## src/rtl/m_if_fetch.sv

```systemverilog
// ---------------------------------------------------------------------------
// m_if_fetch
//
// Instruction-fetch front end. Owns the fetch PC, issues one outstanding
// request at a time to the instruction memory / MMU port, and holds a single
// fetched instruction in an output register for decode. Responses that
// belong to a fetch abandoned by a redirect or WFI are absorbed and dropped.
//
// Ports:
//   clk, rst           clock, synchronous active-high reset
//   csr_new_pc_req/pc  trap / xRET redirect (highest priority)
//   exe_new_pc_req/pc  branch / jump redirect
//   wfi_req, irq_wake  enter sleep / wake from sleep
//   id_stall           decode cannot take the held instruction this cycle
//   imem_*             request/grant/response handshake to instruction memory
//   i_page_fault_i     fault flag, qualified by imem_rvalid_i
//   if_valid_o, if_pc_o, if_instr_o, if_page_fault_o
//                      held instruction presented to decode
//   if_stall_o         fetch starved (no instruction held)
// ---------------------------------------------------------------------------
module m_if_fetch #(
  parameter logic [31:0] RESET_PC  = 32'h8000_0000,
  parameter logic [31:0] NOP_INSTR = 32'h0000_0013
) (
  input  logic        clk,
  input  logic        rst,
  input  logic        csr_new_pc_req,
  input  logic [31:0] csr_new_pc,
  input  logic        exe_new_pc_req,
  input  logic [31:0] exe_new_pc,
  input  logic        wfi_req,
  input  logic        irq_wake,
  input  logic        id_stall,
  output logic        imem_req_o,
  output logic [31:0] imem_addr_o,
  input  logic        imem_gnt_i,
  input  logic        imem_rvalid_i,
  input  logic [31:0] imem_rdata_i,
  input  logic        i_page_fault_i,
  output logic        if_valid_o,
  output logic [31:0] if_pc_o,
  output logic [31:0] if_instr_o,
  output logic        if_page_fault_o,
  output logic        if_stall_o
);

  typedef enum logic [1:0] {
    S_REQ   = 2'd0,
    S_WAIT  = 2'd1,
    S_SLEEP = 2'd2
  } state_t;

  state_t      r_state;
  logic [31:0] r_pc;
  logic [31:0] r_req_pc;
  logic        r_drop;
  logic        r_sleep_pend;

  logic        r_if_valid;
  logic [31:0] r_if_pc;
  logic [31:0] r_if_instr;
  logic        r_if_pf;

  logic        w_redirect;
  logic [31:0] w_target;
  logic        w_can_issue;
  logic        w_misaligned;
  logic        w_issue;

  assign w_redirect   = csr_new_pc_req | exe_new_pc_req;
  assign w_target     = csr_new_pc_req ? csr_new_pc : exe_new_pc;
  // The output register is guaranteed empty when a response lands because a
  // request is only issued when the held instruction can leave this cycle.
  assign w_can_issue  = ~r_if_valid | ~id_stall;
  assign w_misaligned = (r_pc[1:0] != 2'b00);

  assign imem_req_o   = (r_state == S_REQ) & w_can_issue & ~w_misaligned &
                        ~w_redirect & ~wfi_req & ~rst;
  assign imem_addr_o  = r_pc;
  assign w_issue      = imem_req_o & imem_gnt_i;

  assign if_valid_o      = r_if_valid;
  assign if_pc_o         = r_if_pc;
  assign if_instr_o      = r_if_instr;
  assign if_page_fault_o = r_if_pf;
  assign if_stall_o      = ~r_if_valid;

  always_ff @(posedge clk) begin
    if (rst) begin
      r_state      <= S_REQ;
      r_pc         <= RESET_PC;
      r_req_pc     <= RESET_PC;
      r_drop       <= 1'b0;
      r_sleep_pend <= 1'b0;
      r_if_valid   <= 1'b0;
      r_if_pc      <= 32'h0;
      r_if_instr   <= NOP_INSTR;
      r_if_pf      <= 1'b0;
    end else begin
      // Consumption by decode; any load below overrides this.
      if (r_if_valid && !id_stall) begin
        r_if_valid <= 1'b0;
      end

      if (w_redirect) begin
        r_pc         <= w_target;
        r_if_valid   <= 1'b0;
        r_sleep_pend <= 1'b0;
        case (r_state)
          S_WAIT: begin
            if (imem_rvalid_i) begin
              // Response arriving now is simply discarded.
              r_state <= S_REQ;
              r_drop  <= 1'b0;
            end else begin
              // Outstanding response still to come; absorb it later.
              r_drop  <= 1'b1;
            end
          end
          default: r_state <= S_REQ;
        endcase
      end else if (wfi_req) begin
        r_if_valid <= 1'b0;
        case (r_state)
          S_REQ: r_state <= S_SLEEP;
          S_WAIT: begin
            if (imem_rvalid_i) begin
              r_state      <= S_SLEEP;
              r_drop       <= 1'b0;
              r_sleep_pend <= 1'b0;
            end else begin
              r_sleep_pend <= 1'b1;
              r_drop       <= 1'b1;
            end
          end
          S_SLEEP: r_state <= S_SLEEP;
          default: r_state <= S_REQ;
        endcase
      end else begin
        case (r_state)
          S_REQ: begin
            if (w_can_issue && w_misaligned) begin
              // No memory access; hand decode a NOP tagged with the bad PC
              // so the exception logic downstream can raise and redirect.
              r_if_valid <= 1'b1;
              r_if_pc    <= r_pc;
              r_if_instr <= NOP_INSTR;
              r_if_pf    <= 1'b0;
            end else if (w_issue) begin
              r_state  <= S_WAIT;
              r_req_pc <= r_pc;
              r_pc     <= r_pc + 32'd4;
            end
          end
          S_WAIT: begin
            if (imem_rvalid_i) begin
              if (!r_drop) begin
                r_if_valid <= 1'b1;
                r_if_pc    <= r_req_pc;
                r_if_pf    <= i_page_fault_i;
                r_if_instr <= i_page_fault_i ? NOP_INSTR : imem_rdata_i;
              end
              r_drop       <= 1'b0;
              r_sleep_pend <= 1'b0;
              r_state      <= r_sleep_pend ? S_SLEEP : S_REQ;
            end
          end
          S_SLEEP: begin
            if (irq_wake) begin
              r_state <= S_REQ;
            end
          end
          default: r_state <= S_REQ;
        endcase
      end
    end
  end

endmodule
```

## config.mk

```make
export PLATFORM = asap7
export DESIGN_NAME = m_if_fetch
export DESIGN_NICKNAME = d
export VERILOG_FILES = /design/src/rtl/m_if_fetch.sv
export SDC_FILE = /design/constraint.sdc
export NUM_CORES = 1
export LEC_CHECK = 0
export ABC_AREA = 1
export BUFFER_PORTS_ARGS = -buffer_cell BUFx4_ASAP7_75t_R
export CORE_MARGIN = 2
export CORE_UTILIZATION = 30
export CORNER = TC
export CTS_BUF_LIST = BUFx8_ASAP7_75t_R BUFx16f_ASAP7_75t_R
export CTS_CLUSTER_SIZE = 28
export DETAILED_ROUTE_END_ITERATION = 7
export GPL_TIMING_DRIVEN = 0
export HOLD_SLACK_MARGIN = 2.0
export PLACE_DENSITY = 0.55
export SYNTH_ARGS = -nofsm -noshare
export SYNTH_HDL_FRONTEND = slang
export SYNTH_SLANG_ARGS = --single-unit
```

## constraint.sdc

```tcl
# times in ps, capacitances in fF
create_clock -name clk -period 352 [get_ports clk]
set_input_delay 17.6 -clock clk [delete_from_list [all_inputs] [get_ports clk]]
set_output_delay 17.6 -clock clk [all_outputs]
set_load 2 [all_outputs]
```

# Word-level counts from Yosys, hierarchy flattened
# Index checks and enable logic that the tools add are counted.
dict set report totals {
  reg_bits 134
  wordCells 99
  in_bits 106
  latch_bits 0
  output_inout_bits 100
  mem_count 0
  mem_bits_rw 0
  romBits 0
}
dict set report op_classes {
  order_cmp 0
  n_reduce_logical 20
  addsub 1
  n_mul 0
  muxes 44
  n_eq_ne 10
  n_shift 0
  bitwise_logic 15
  div 0
}
# cell n
set ops {}
lappend ops {{$mux W32} 13}
lappend ops {{$pmux W32 S2} 2}
lappend ops {{$add A32 B3 Y32 const B} 1}
lappend ops {{$mux W2} 10}
lappend ops {{$mux W1} 15}
lappend ops {{$ne A4 B4 Y1 const B} 3}
lappend ops {{$reduce_bool A2 Y1} 5}
lappend ops {{$reduce_and A4 Y1} 2}
lappend ops {{$not A1 Y1} 7}
lappend ops {{$and A1 B1 Y1} 6}
lappend ops {{$ne A2 B2 Y1 const B} 3}
lappend ops {{$pmux W2 S3} 1}
lappend ops {{$reduce_and A6 Y1} 1}
lappend ops {{$reduce_bool A3 Y1} 2}
lappend ops {{$reduce_and A5 Y1} 1}
lappend ops {{$ne A2 B1 Y1 const B} 2}
lappend ops {{$pmux W1 S2} 2}
lappend ops {{$pmux W2 S2} 1}
lappend ops {{$reduce_and A2 Y1} 2}
lappend ops {{$reduce_or A2 Y1} 2}
lappend ops {{$reduce_or A3 Y1} 1}
lappend ops {{$eq A2 B1 Y1 const B} 1}
lappend ops {{$eq A2 B2 Y1 const B} 1}
lappend ops {{$logic_and A1 B1 Y1} 2}
lappend ops {{other kinds (3)} 4}

# Depth between registers and ports, before layout
# Gate-level depths: netlist of the first run.
dict set report logic_depth {
  ltp_word 13
  ltp_mapped 11
  depth_no_buf 10
}

# Least setup slack after synthesis of the first run
# OpenSTA, ideal clock, no wires.
dict set report synth_timing {
  path_kind {register to register}
  start {register r_state[0]}
  end {register r_if_pc[12], in the netlist if_pc_o[12]}
  synth_period_minus_slack_ps 277.5
  n_path_buf 2
  setup_time_ps 20.9
  stages_incl_launch_ff 10
  required_ps 331.1
  arrival_time_ps 256.6
  path_slack_ps 74.5
  cell_sequence {DFFHQNx1 > INVx1 > NAND2x1 > AO21x1 > NAND2x1 > NOR2x2 > INVx2 > BUFx4f > BUFx3 > AOI21x1}
}
dict set report synth_between {
  elab_chain_cells 3
  elab_cells_between_ends 8
  classes_between {4 x eq/ne; 1 x mux; 3 x reduce/logical}
}
# item line_no
set synth_rtl {}
lappend synth_rtl {{start, declared} 53} ;# state_t r_state;
lappend synth_rtl {{start signal, assigned} 165} ;# r_state <= r_sleep_pend ? S_SLEEP : S_REQ;
lappend synth_rtl {{$eq A2 B1 Y1 / $logic_not A2 Y1 (equally long branches)} 140} ;# case (r_state)
lappend synth_rtl {{$ne A2 B2 Y1 (no source line) (tied with other cells)} -}
lappend synth_rtl {{$reduce_and A6 Y1 (no source line)} -}
lappend synth_rtl {{end signal, assigned} 146} ;# r_if_pc <= r_pc;
lappend synth_rtl {{end signal, assigned} 159} ;# r_if_pc <= r_req_pc;
lappend synth_rtl {{end, declared} 60} ;# logic [31:0] r_if_pc;
# Several ways; a longest one is shown, not always the timed one.
# A chain may end at the register's enable or synchronous reset.

# Worst setup path after layout of the first run
dict set report layout_timing {
  start {register r_state[0]}
  end {register r_if_pc[28], in the netlist if_pc_o[28]}
}
# Same word-level chain as after synthesis.

==> impl_metrics.ini, run 1 <==
[floorplanning]
design.die.area_um2 = 545
die_h_um = 23.3
fp-row-count = 71
die_x_um = 23.3
start_util_pct = 30.4
coreArea_um2 = 370
boundaryPins = 206

[yosys]
synth-simple-area-share_pct = 16.5
ys_async_sr_fraction_pct = 0
synth.distinct_cells = 32
yosysTopAreaCell = DFFHQNx1
syn_inst = 933
seq_area_frac_synth_pct = 34.8
ys.flop_type = DFFHQNx1
synth.area.top_cells = DFFHQNx1 35%, AOI21x1 10%, OA21x2 7.1%
synth_comb_area_leader = compound AO/OA/AOI/OAI gates
synth_top_area_share_pct = 34.8
netlist_area_um2 = 112
yosysMostFrequentCell = INVx1
syn-num-nets = 1039
ys_warn_count = 1
yosys.area_share.adder_pct = 0
synth.ff_latch_count = 134
synth-xor-area-share_pct = 0.857
synth_compound_area_share_pct = 36.7
synth_commonest_cells = 147 x INVx1, 134 x DFFHQNx1, 99 x AOI21x1
avgSynthCellArea_um2 = 0.120

[sta]
fmax_ghz = 3.12
setup_viol = 0
clock_skew_ps = 9.45
relSlewSlack_pct = 74.7
setup_tns_ps = 0
rsz0062_at_grt = no
slew_viol_final = 0
period_share_pct = 91.2
tightest_slew_ps = 80.9
min_period_ps = 321
finalHoldViolations = 0

[detailed_routing]
drc = 0
m2Wirelength_um = 1400
routed.top_layer = M5
wl_um = 3560
postRouteAntennaNets = 0
vias_per_cell = 6.43
dr_wl_m4_um = 290
vias = 9303
firstDrtPassIters = 4
dr.first_iter.drc_count = 97
m3_length_um = 1670
wire_per_inst_um = 2.46

[cells_and_area]
final_layout_size_suffix_gt1_share_pct = 43.6
area_growth_pct = 37.5
antenna_cells = 0
fin_nets = 1398
fillers = 1953
fin_area_um2 = 154

[pwr]
sw_frac_of_total_pct = 26.9
switching_power_uw = 370
power_frac_seq_pct = 36.0
leakage_uw = 0.145
power.internal_uw = 1000
combPwrFrac_pct = 20.0
power.density_nw_per_um2 = 8900
ir_drop_mv = 4.74
clkPwrFrac_pct = 44.0

[clocking]
clock-sinks = 134
clk_pin_slew_worst_paths_ps = 13
htreeDepth = 4
cts_buffers = 17
root_buffer = BUFx8
clock_latency_ps = 82
cts_tree = done
postCtsSetupRepairBufs = 0
clockBufferDepth = 2

[setup_path]
cp-endpoint = if_pc_o[28]
startpoint = r_state[0]
reg2regPathDepth = 9
r2r-start = r_state[0]
crit_path_end_kind = flop
crit_fanout = 10
rrSetupSlack_ps = 31
worstReg2RegEnd = if_pc_o[28]
cp_data_arrival_time_ps = 384
criticalPathCategory = reg2reg
cp.required_ps = 415
start_kind = flop

[place]
io_buffers = 204
place_hpwl_um = 2870
gp_congestion = 0.590
placed_area_um2 = 137

[global_route]
grt_max_degree = 17
grt_first_pass_wirelength_um = 5200
first_global_vias = 8988
grt_use_total_pct = 7.88
overflow = 0

[worst_hold_path]
min_path_type = in2reg

[run]
cap_violations = 0

[run_status]
status = complete, no violations
-- layout make-up --
class                   instances  area [µm²]  share of cell area, %
multi-input cells             573        60.6                   39.3
flip-flops and latches        134        39.1                   25.3
repair buffers                340        30.7                   19.9
inverters                     149        6.55                   4.24
clock buffers                  21        6.15                   3.99
plain buffers                  77        5.99                   3.88
well taps                     142        4.14                   2.68
clock inverters                10        1.05                  0.680
-- placed cells by master, fill, tap and decap left out, types with 6 or more instances in the layout --
cell / n
AND2x2: 18
AND3x1: 7
AND4x1: 6
AO21x1: 90
AO22x1: 13
AOI211x1: 31
AOI21x1: 99
BUFx16f: 17
BUFx2: 197
BUFx3: 13
BUFx4: 204
DFFHQNx1: 134
INVx1: 148
NAND2x1: 80
NOR2x1: 74
NOR2x2: 6
OA211x2: 6
OA21x2: 78
OAI21x1: 37
XOR2x2: 6
-- sequential cells by signal (all words and copies together) (netlist names), 2 cells and up --
register / count
if_instr_o: 32
if_pc_o: 32
imem_addr_o: 32
r_req_pc: 32
r_state: 2
-- what timing repair did --
action | CTS | global route
hold endpoints to repair | 66 | 3
resized for setup | 0 | 0
hold buffers | 133 | 3
endpoints found under the setup margin | 0 | 0
-- kinds of logic (layout without fill, tap and decap cells) --
| group | Yosys count | after routing |
|---|---|---|
| simple gates | 202 | 202 |
| flops | 134 | 134 |
| buf+inv | 226 | 597 |
| compound gates | 365 | 365 |
| xor+xnor | 6 | 6 |
-- power groups by stage --
stage               Combinational, µW  Clock, µW  Sequential, µW
global route                      289        626             496
detailed placement                249          0             508
global placement                  249          0             507
CTS                               277        610             496
finish                            275        604             495
floorplan                         160          0             506
-- per-stage QoR --
stage          total power (µW)  utilization [%]  worst slack [ps]  hold WS (ps)  std cells
2_1_floorplan               666                -              74.5          30.4        933
3_3_place_gp                757             37.1              27.8          52.5       1279
3_5_place_dp                757             37.1              28.0          52.8       1279
4_1_cts                    1380             41.7              28.2          2.13       1443
5_1_grt                    1410             41.8              14.4          2.61       1446
6_report                   1370             41.8              31.1          2.64       1446
-- worst min-delay path by stage --
stage                        start         endpoint  slack, ps  cells after the start
floorplan            imem_rvalid_i           r_drop         30                      2
global placement       r_req_pc[2]      r_req_pc[2]         53                      1
detailed placement     r_req_pc[2]      r_req_pc[2]         53                      1
CTS                 csr_new_pc[17]  imem_addr_o[17]          2                      6
global route        csr_new_pc[27]  imem_addr_o[27]          3                      5
finish              csr_new_pc[27]  imem_addr_o[27]          3                      5
-- per-layer routing --
layer / vias up / track usage [%]
M7: - / 0
M6: 0 / 0
M5: 0 / 2.59
M4: 147 / 3.36
M3: 416 / 15.9
M2: 4984 / 16.6
M1: 3756 / -
-- critical path: stages (launching register included) --
cell and delay (ps):
DFFHQNx1 62, INVx1 25, NAND2x1 36, AO21x1 26
NAND2x1 13, NOR2x2 28, INVx2 21, BUFx4f 32
BUFx3 35, AOI21x1 17
Power figures use the tool's default switching activity.
==> run 2, diff against run 1 <==
==> constraint.sdc (replaced) <==
# times in ps, capacitances in fF
create_clock -name clk -period 352 [get_ports clk]
set_input_delay 17.6 -clock clk [delete_from_list [all_inputs] [get_ports clk]]
set_output_delay 17.6 -clock clk [all_outputs]
set_load 10 [all_outputs]
==> impl_metrics.ini, run 2 (synthesis gave the netlist of run 1 again) <==
[clocking]
clockBufferDepth = 2
root_buffer = BUFx8
clock-sinks = 134
clk_pin_slew_worst_paths_ps = 12
cts_tree = done
cts_buffers = 17
htreeDepth = 4
clock_latency_ps = 80

[sta]
slew_viol_final = 0
clock_skew_ps = 6.71
period_share_pct = 89.8
fmax_ghz = 3.16
min_period_ps = 316
rsz0062_at_grt = no
setup_tns_ps = 0
tightest_slew_ps = 80.9
setup_viol = 0
relSlewSlack_pct = 74.7
finalHoldViolations = 0

[detailed_routing]
dr.first_iter.drc_count = 79
vias = 9365
dr_wl_m4_um = 252
firstDrtPassIters = 5
wire_per_inst_um = 2.47
postRouteAntennaNets = 0
m2Wirelength_um = 1440
m3_length_um = 1660
wl_um = 3570
vias_per_cell = 6.48
drc = 0

[cells_and_area]
fin_nets = 1397
area_growth_pct = 37.4
mostFrequentLayoutCells = 204 x BUFx4, 196 x BUFx2, 149 x INVx1
layout_commonest_cell = BUFx4
final_layout_size_suffix_gt1_share_pct = 43.5
antenna_cells = 0
fillers = 1930

[setup_path]
path_common_cell = NAND2x1
criticalPathCategory = reg2reg
crit_fanout = 10
cp_slowest_stage_delay_ps = 62
crit_path_end_kind = flop
cp_data_arrival_time_ps = 378
critPathTopFamily = buffers and inverters
start_kind = flop
crit_buf_inv = 4
cp.required_ps = 414
worstPathCellList = INVx1 > NAND2x1 > AO21x1 > NAND2x1 > NOR2x2 > INVx2 > BUFx4f > BUFx3 > AOI21x1
cpMaxStageDelayCell = DFFHQNx1

[floorplanning]
start_util_pct = 30.4
die_x_um = 23.3
coreArea_um2 = 370
die_h_um = 23.3
design.die.area_um2 = 545
boundaryPins = 206
fp-row-count = 71

[global_route]
overflow = 0
grt_use_total_pct = 7.89
grt_first_pass_wirelength_um = 5190
first_global_vias = 8963
grt_max_degree = 17

[place]
place_hpwl_um = 2850
gp_congestion = 0.578
io_buffers = 204

[pwr]
switching_power_uw = 416
combPwrFrac_pct = 23.0
power.internal_uw = 1030
ir_drop_mv = 4.44
power_uw = 1440
sw_frac_of_total_pct = 28.8
power_frac_seq_pct = 34.3
power.density_nw_per_um2 = 9360
clkPwrFrac_pct = 42.7
leakage_uw = 0.145

[run_status]
status = complete, no violations

[worst_hold_path]
min_path_type = in2reg

[run]
cap_violations = 0
==> run 2: timing repair <==
action	CTS	global route
hold endpoints to repair	66	0
resized for setup	0	0
hold buffers	135	0
setup buffers	0	0
==> run 2: layout make-up <==
cell class	instances	area (µm²)	share of cell area [%]
multi-input combinational	573	60.6	39.3
sequential	134	39.1	25.3
timing repair buffer	339	30.7	19.9
clock buffer	23	6.65	4.31
inverter	149	6.58	4.26
buffer	77	5.99	3.89
tap	142	4.14	2.68
clock inverter	8	0.510	0.331
==> run 2: final timing paths <==
path / slack [ps] / end / cells past startpoint / startpoint
worst max register to register: 36 / if_pc_o[28] / 9 / r_state[0]
worst min register to register: 53 / if_pc_o[8] / 1 / if_pc_o[8]
worst max-delay path: 36 / if_pc_o[28] / 9 / r_state[0]
worst min-delay path: 3 / imem_addr_o[8] / 5 / exe_new_pc[8]
==> run 2: stage by stage <==
step / instances / area (µm²) / hold slack, ps / util (%) / setup WS, ps
6_report: 1445 / 154 / 3.43 / 41.7 / 35.9
4_1_cts: 1445 / 154 / 2.05 / 41.7 / 28.0
3_3_place_gp: 1279 / 137 / 52.4 / 37.1 / 25.1
5_1_grt: 1445 / 154 / 2.37 / 41.7 / 10.7
3_5_place_dp: 1279 / 137 / 53.1 / 37.1 / 26.5
2_1_floorplan: 933 / 112 / 30.4 / - / 3.97
==> run 2: power by group through the flow <==
stage / Sequential (µW) / Clock [µW] / Combinational, µW
after detailed placement: 508 / 0 / 306
after CTS: 496 / 622 / 334
final: 496 / 616 / 332
after global routing: 496 / 636 / 346
after floorplan: 506 / 0 / 216
after global placement: 508 / 0 / 306
==> run 2: worst register-to-register path: cells and delay by family (launching register included) <==
| kind | cells | stage delay, ps |
|---|---|---|
| simple gates | 3 | 75 |
| compound gates | 2 | 49 |
| flops | 1 | 62 |
| buf+inv | 4 | 115 |
==> run 2: layer usage <==
metal  up-vias  part of all wire, %  track usage (%)
M1        3754                    -                -
M2        5054                   40             17.0
M3         411                   46             15.6
M4         144                  7.1             2.84
M5           2                  6.1             3.01
M6           0                    0                0
M7           -                    0                0
==> run 3, diff against run 2 <==
- ABC_AREA: 1 -> default
- CORE_ASPECT_RATIO: default -> 0.7
- PLACE_DENSITY: 0.55 -> 0.56
==> impl_metrics.ini, run 3 <==
[run_status]
status = complete, no violations

[yosys]
netlist_area_um2 = 102
ys.flop_type = DFFHQNx1
ys_warn_count = 1
synth_commonest_cells = 134 x DFFHQNx1, 113 x INVx1, 79 x OA211x2
synth.distinct_cells = 35
synth.ff_latch_count = 134
syn-num-nets = 911
syn_inst = 805
ys_async_sr_fraction_pct = 0
yosysTopAreaCell = DFFHQNx1
synth.area.top_cells = DFFHQNx1 38%, OA211x2 9.0%, OA21x2 6.2%
seq_area_frac_synth_pct = 38.2
avgSynthCellArea_um2 = 0.127
synth_top_area_share_pct = 38.2
yosysMostFrequentCell = DFFHQNx1

[detailed_routing]
postRouteAntennaNets = 0
dr.first_iter.drc_count = 163
wl_um = 3600
vias_per_cell = 7.36
wire_per_inst_um = 2.82
drc = 0
vias = 9380
firstDrtPassIters = 4

[floorplanning]
die_x_um = 26.1
boundaryPins = 206
coreArea_um2 = 332
fp-row-count = 56
start_util_pct = 30.8
design.die.area_um2 = 508
die_h_um = 19.5

[clocking]
cts_buffers = 17
clock_latency_ps = 79
postCtsSetupRepairBufs = 0
root_buffer = BUFx8
htreeDepth = 4
postCtsResizedCells = 0
clockBufferDepth = 2
cts_tree = done
clk_pin_slew_worst_paths_ps = 12
clock-sinks = 134

[worst_hold_path]
min-delay-start = exe_new_pc[30]
holdPathEnd = imem_addr_o[30]
min_delay_path_depth = 5
min_path_type = in2reg

[setup_path]
reg2regPathDepth = 7
r2r-start = imem_addr_o[1]
crit_fanout = 10
start_kind = flop
criticalPathCategory = reg2reg
worstReg2RegEnd = r_req_pc[19]
crit_path_end_kind = flop
cp_data_arrival_time_ps = 409
rrSetupSlack_ps = 12
cp.required_ps = 422

[global_route]
use_m2_pct = 19.3
grt_first_pass_wirelength_um = 5170
grtUsagem3_pct = 14.6
grt_use_total_pct = 8.35
overflow = 0
top_usage_layer = M2
m4_usage_pct = 4.11
grt_max_degree = 17
first_global_vias = 8503

[place]
place_hpwl_um = 2770
dp_cells = 1121
dp_slack_ps = 24.6
io_buffers = 204
gp_congestion = 0.582

[pwr]
switching_power_uw = 367
combPwrFrac_pct = 17.2
clkPwrFrac_pct = 47.8
power.internal_uw = 1040
power_frac_seq_pct = 35.0
power.density_nw_per_um2 = 9800
ir_drop_mv = 5.34
power_uw = 1400
sw_frac_of_total_pct = 26.1
leakage_uw = 0.145

[cells_and_area]
fin_nets = 1256
mostFrequentLayoutCells = 204 x BUFx4, 183 x BUFx2, 134 x DFFHQNx1
stdcell_count = 1275
fillers = 1724
antenna_cells = 0
final_layout_size_suffix_gt1_share_pct = 53.3
area_growth_pct = 39.9
layout_commonest_cell = BUFx4

[run]
cap_violations = 0

[sta]
layout_setup_ws_ps = 12.5
rsz0062_at_grt = no
relSlewSlack_pct = 73.5
fmax_ghz = 2.95
clock_skew_ps = 6.00
setup_viol = 0
finalHoldViolations = 0
min_period_ps = 340
period_share_pct = 96.5
tightest_slew_ps = 84.8
setup_tns_ps = 0
slew_viol_final = 0
==> run 3: worst max-delay path: stages, from the launching register on <==
cell and delay, ps:
DFFHQNx1 70, AND4x1 44, OAI21x1 37, OR3x1 39, BUFx3 25, BUFx3 31
BUFx2 40, OA211x2 41
==> run 3: worst max path at each step <==
stage	startpoint	endpoint	slack, ps
3_3_place_gp	imem_addr_o[1]	r_req_pc[11]	26
6_report	imem_addr_o[1]	r_req_pc[19]	12
5_1_grt	imem_addr_o[0]	r_req_pc[19]	4
3_5_place_dp	imem_addr_o[0]	r_req_pc[19]	25
2_1_floorplan	if_valid_o	r_req_pc[13]	49
4_1_cts	imem_addr_o[1]	r_req_pc[19]	16
==> run 3: area by class of cell <==
class	instances	area, µm²	area share (%)
multi-input combinational	491	53.4	37.2
sequential	134	39.1	27.3
timing repair buffer	326	29.7	20.7
clock buffer	25	7.44	5.19
buffer	67	5.03	3.51
inverter	113	4.94	3.45
tap	112	3.27	2.28
clock inverter	7	0.496	0.346
==> run 3: cell families (layout without fill, tap and decap cells) <==
group,Yosys count,count (layout),synth area share (%)
AOI/OAI and AO/OA,288,288,33.6
and+or+nand+nor,198,198,17.7
buffers and inverters,180,538,9.74
DFF,134,134,38.2
xor gates and xnor gates,5,5,0.812
==> run 3: power by group through the flow <==
| stage | clock network, µW | logic [µW] | registers, µW |
|---|---|---|---|
| floorplan | 0 | 140 | 500 |
| finish | 671 | 242 | 491 |
| global route | 693 | 252 | 492 |
| detailed placement | 0 | 217 | 503 |
| CTS | 677 | 243 | 491 |
| global placement | 0 | 217 | 503 |
==> run 3: what timing repair did <==
item	4_1_cts	5_1_grt
endpoints found under the setup margin	0	0
hold buffers	121	1
endpoints found under the hold margin	66	1
==> run 3: routing by layer <==
layer	wire [µm]	vias up
M1	-	3535
M2	1450	5070
M3	1530	614
M4	404	159
M5	205	2
M6	0	0
M7	0	-
==> run 3: per-stage QoR <==
stage               cell area, µm²  utilization, %  hold slack (ps)
finish                         143            43.1             5.73
global route                   143            43.1             2.95
CTS                            143            43.1             2.27
detailed placement             126            38.1             58.2
global placement               126            38.1             58.1
floorplan                      102               -             31.9
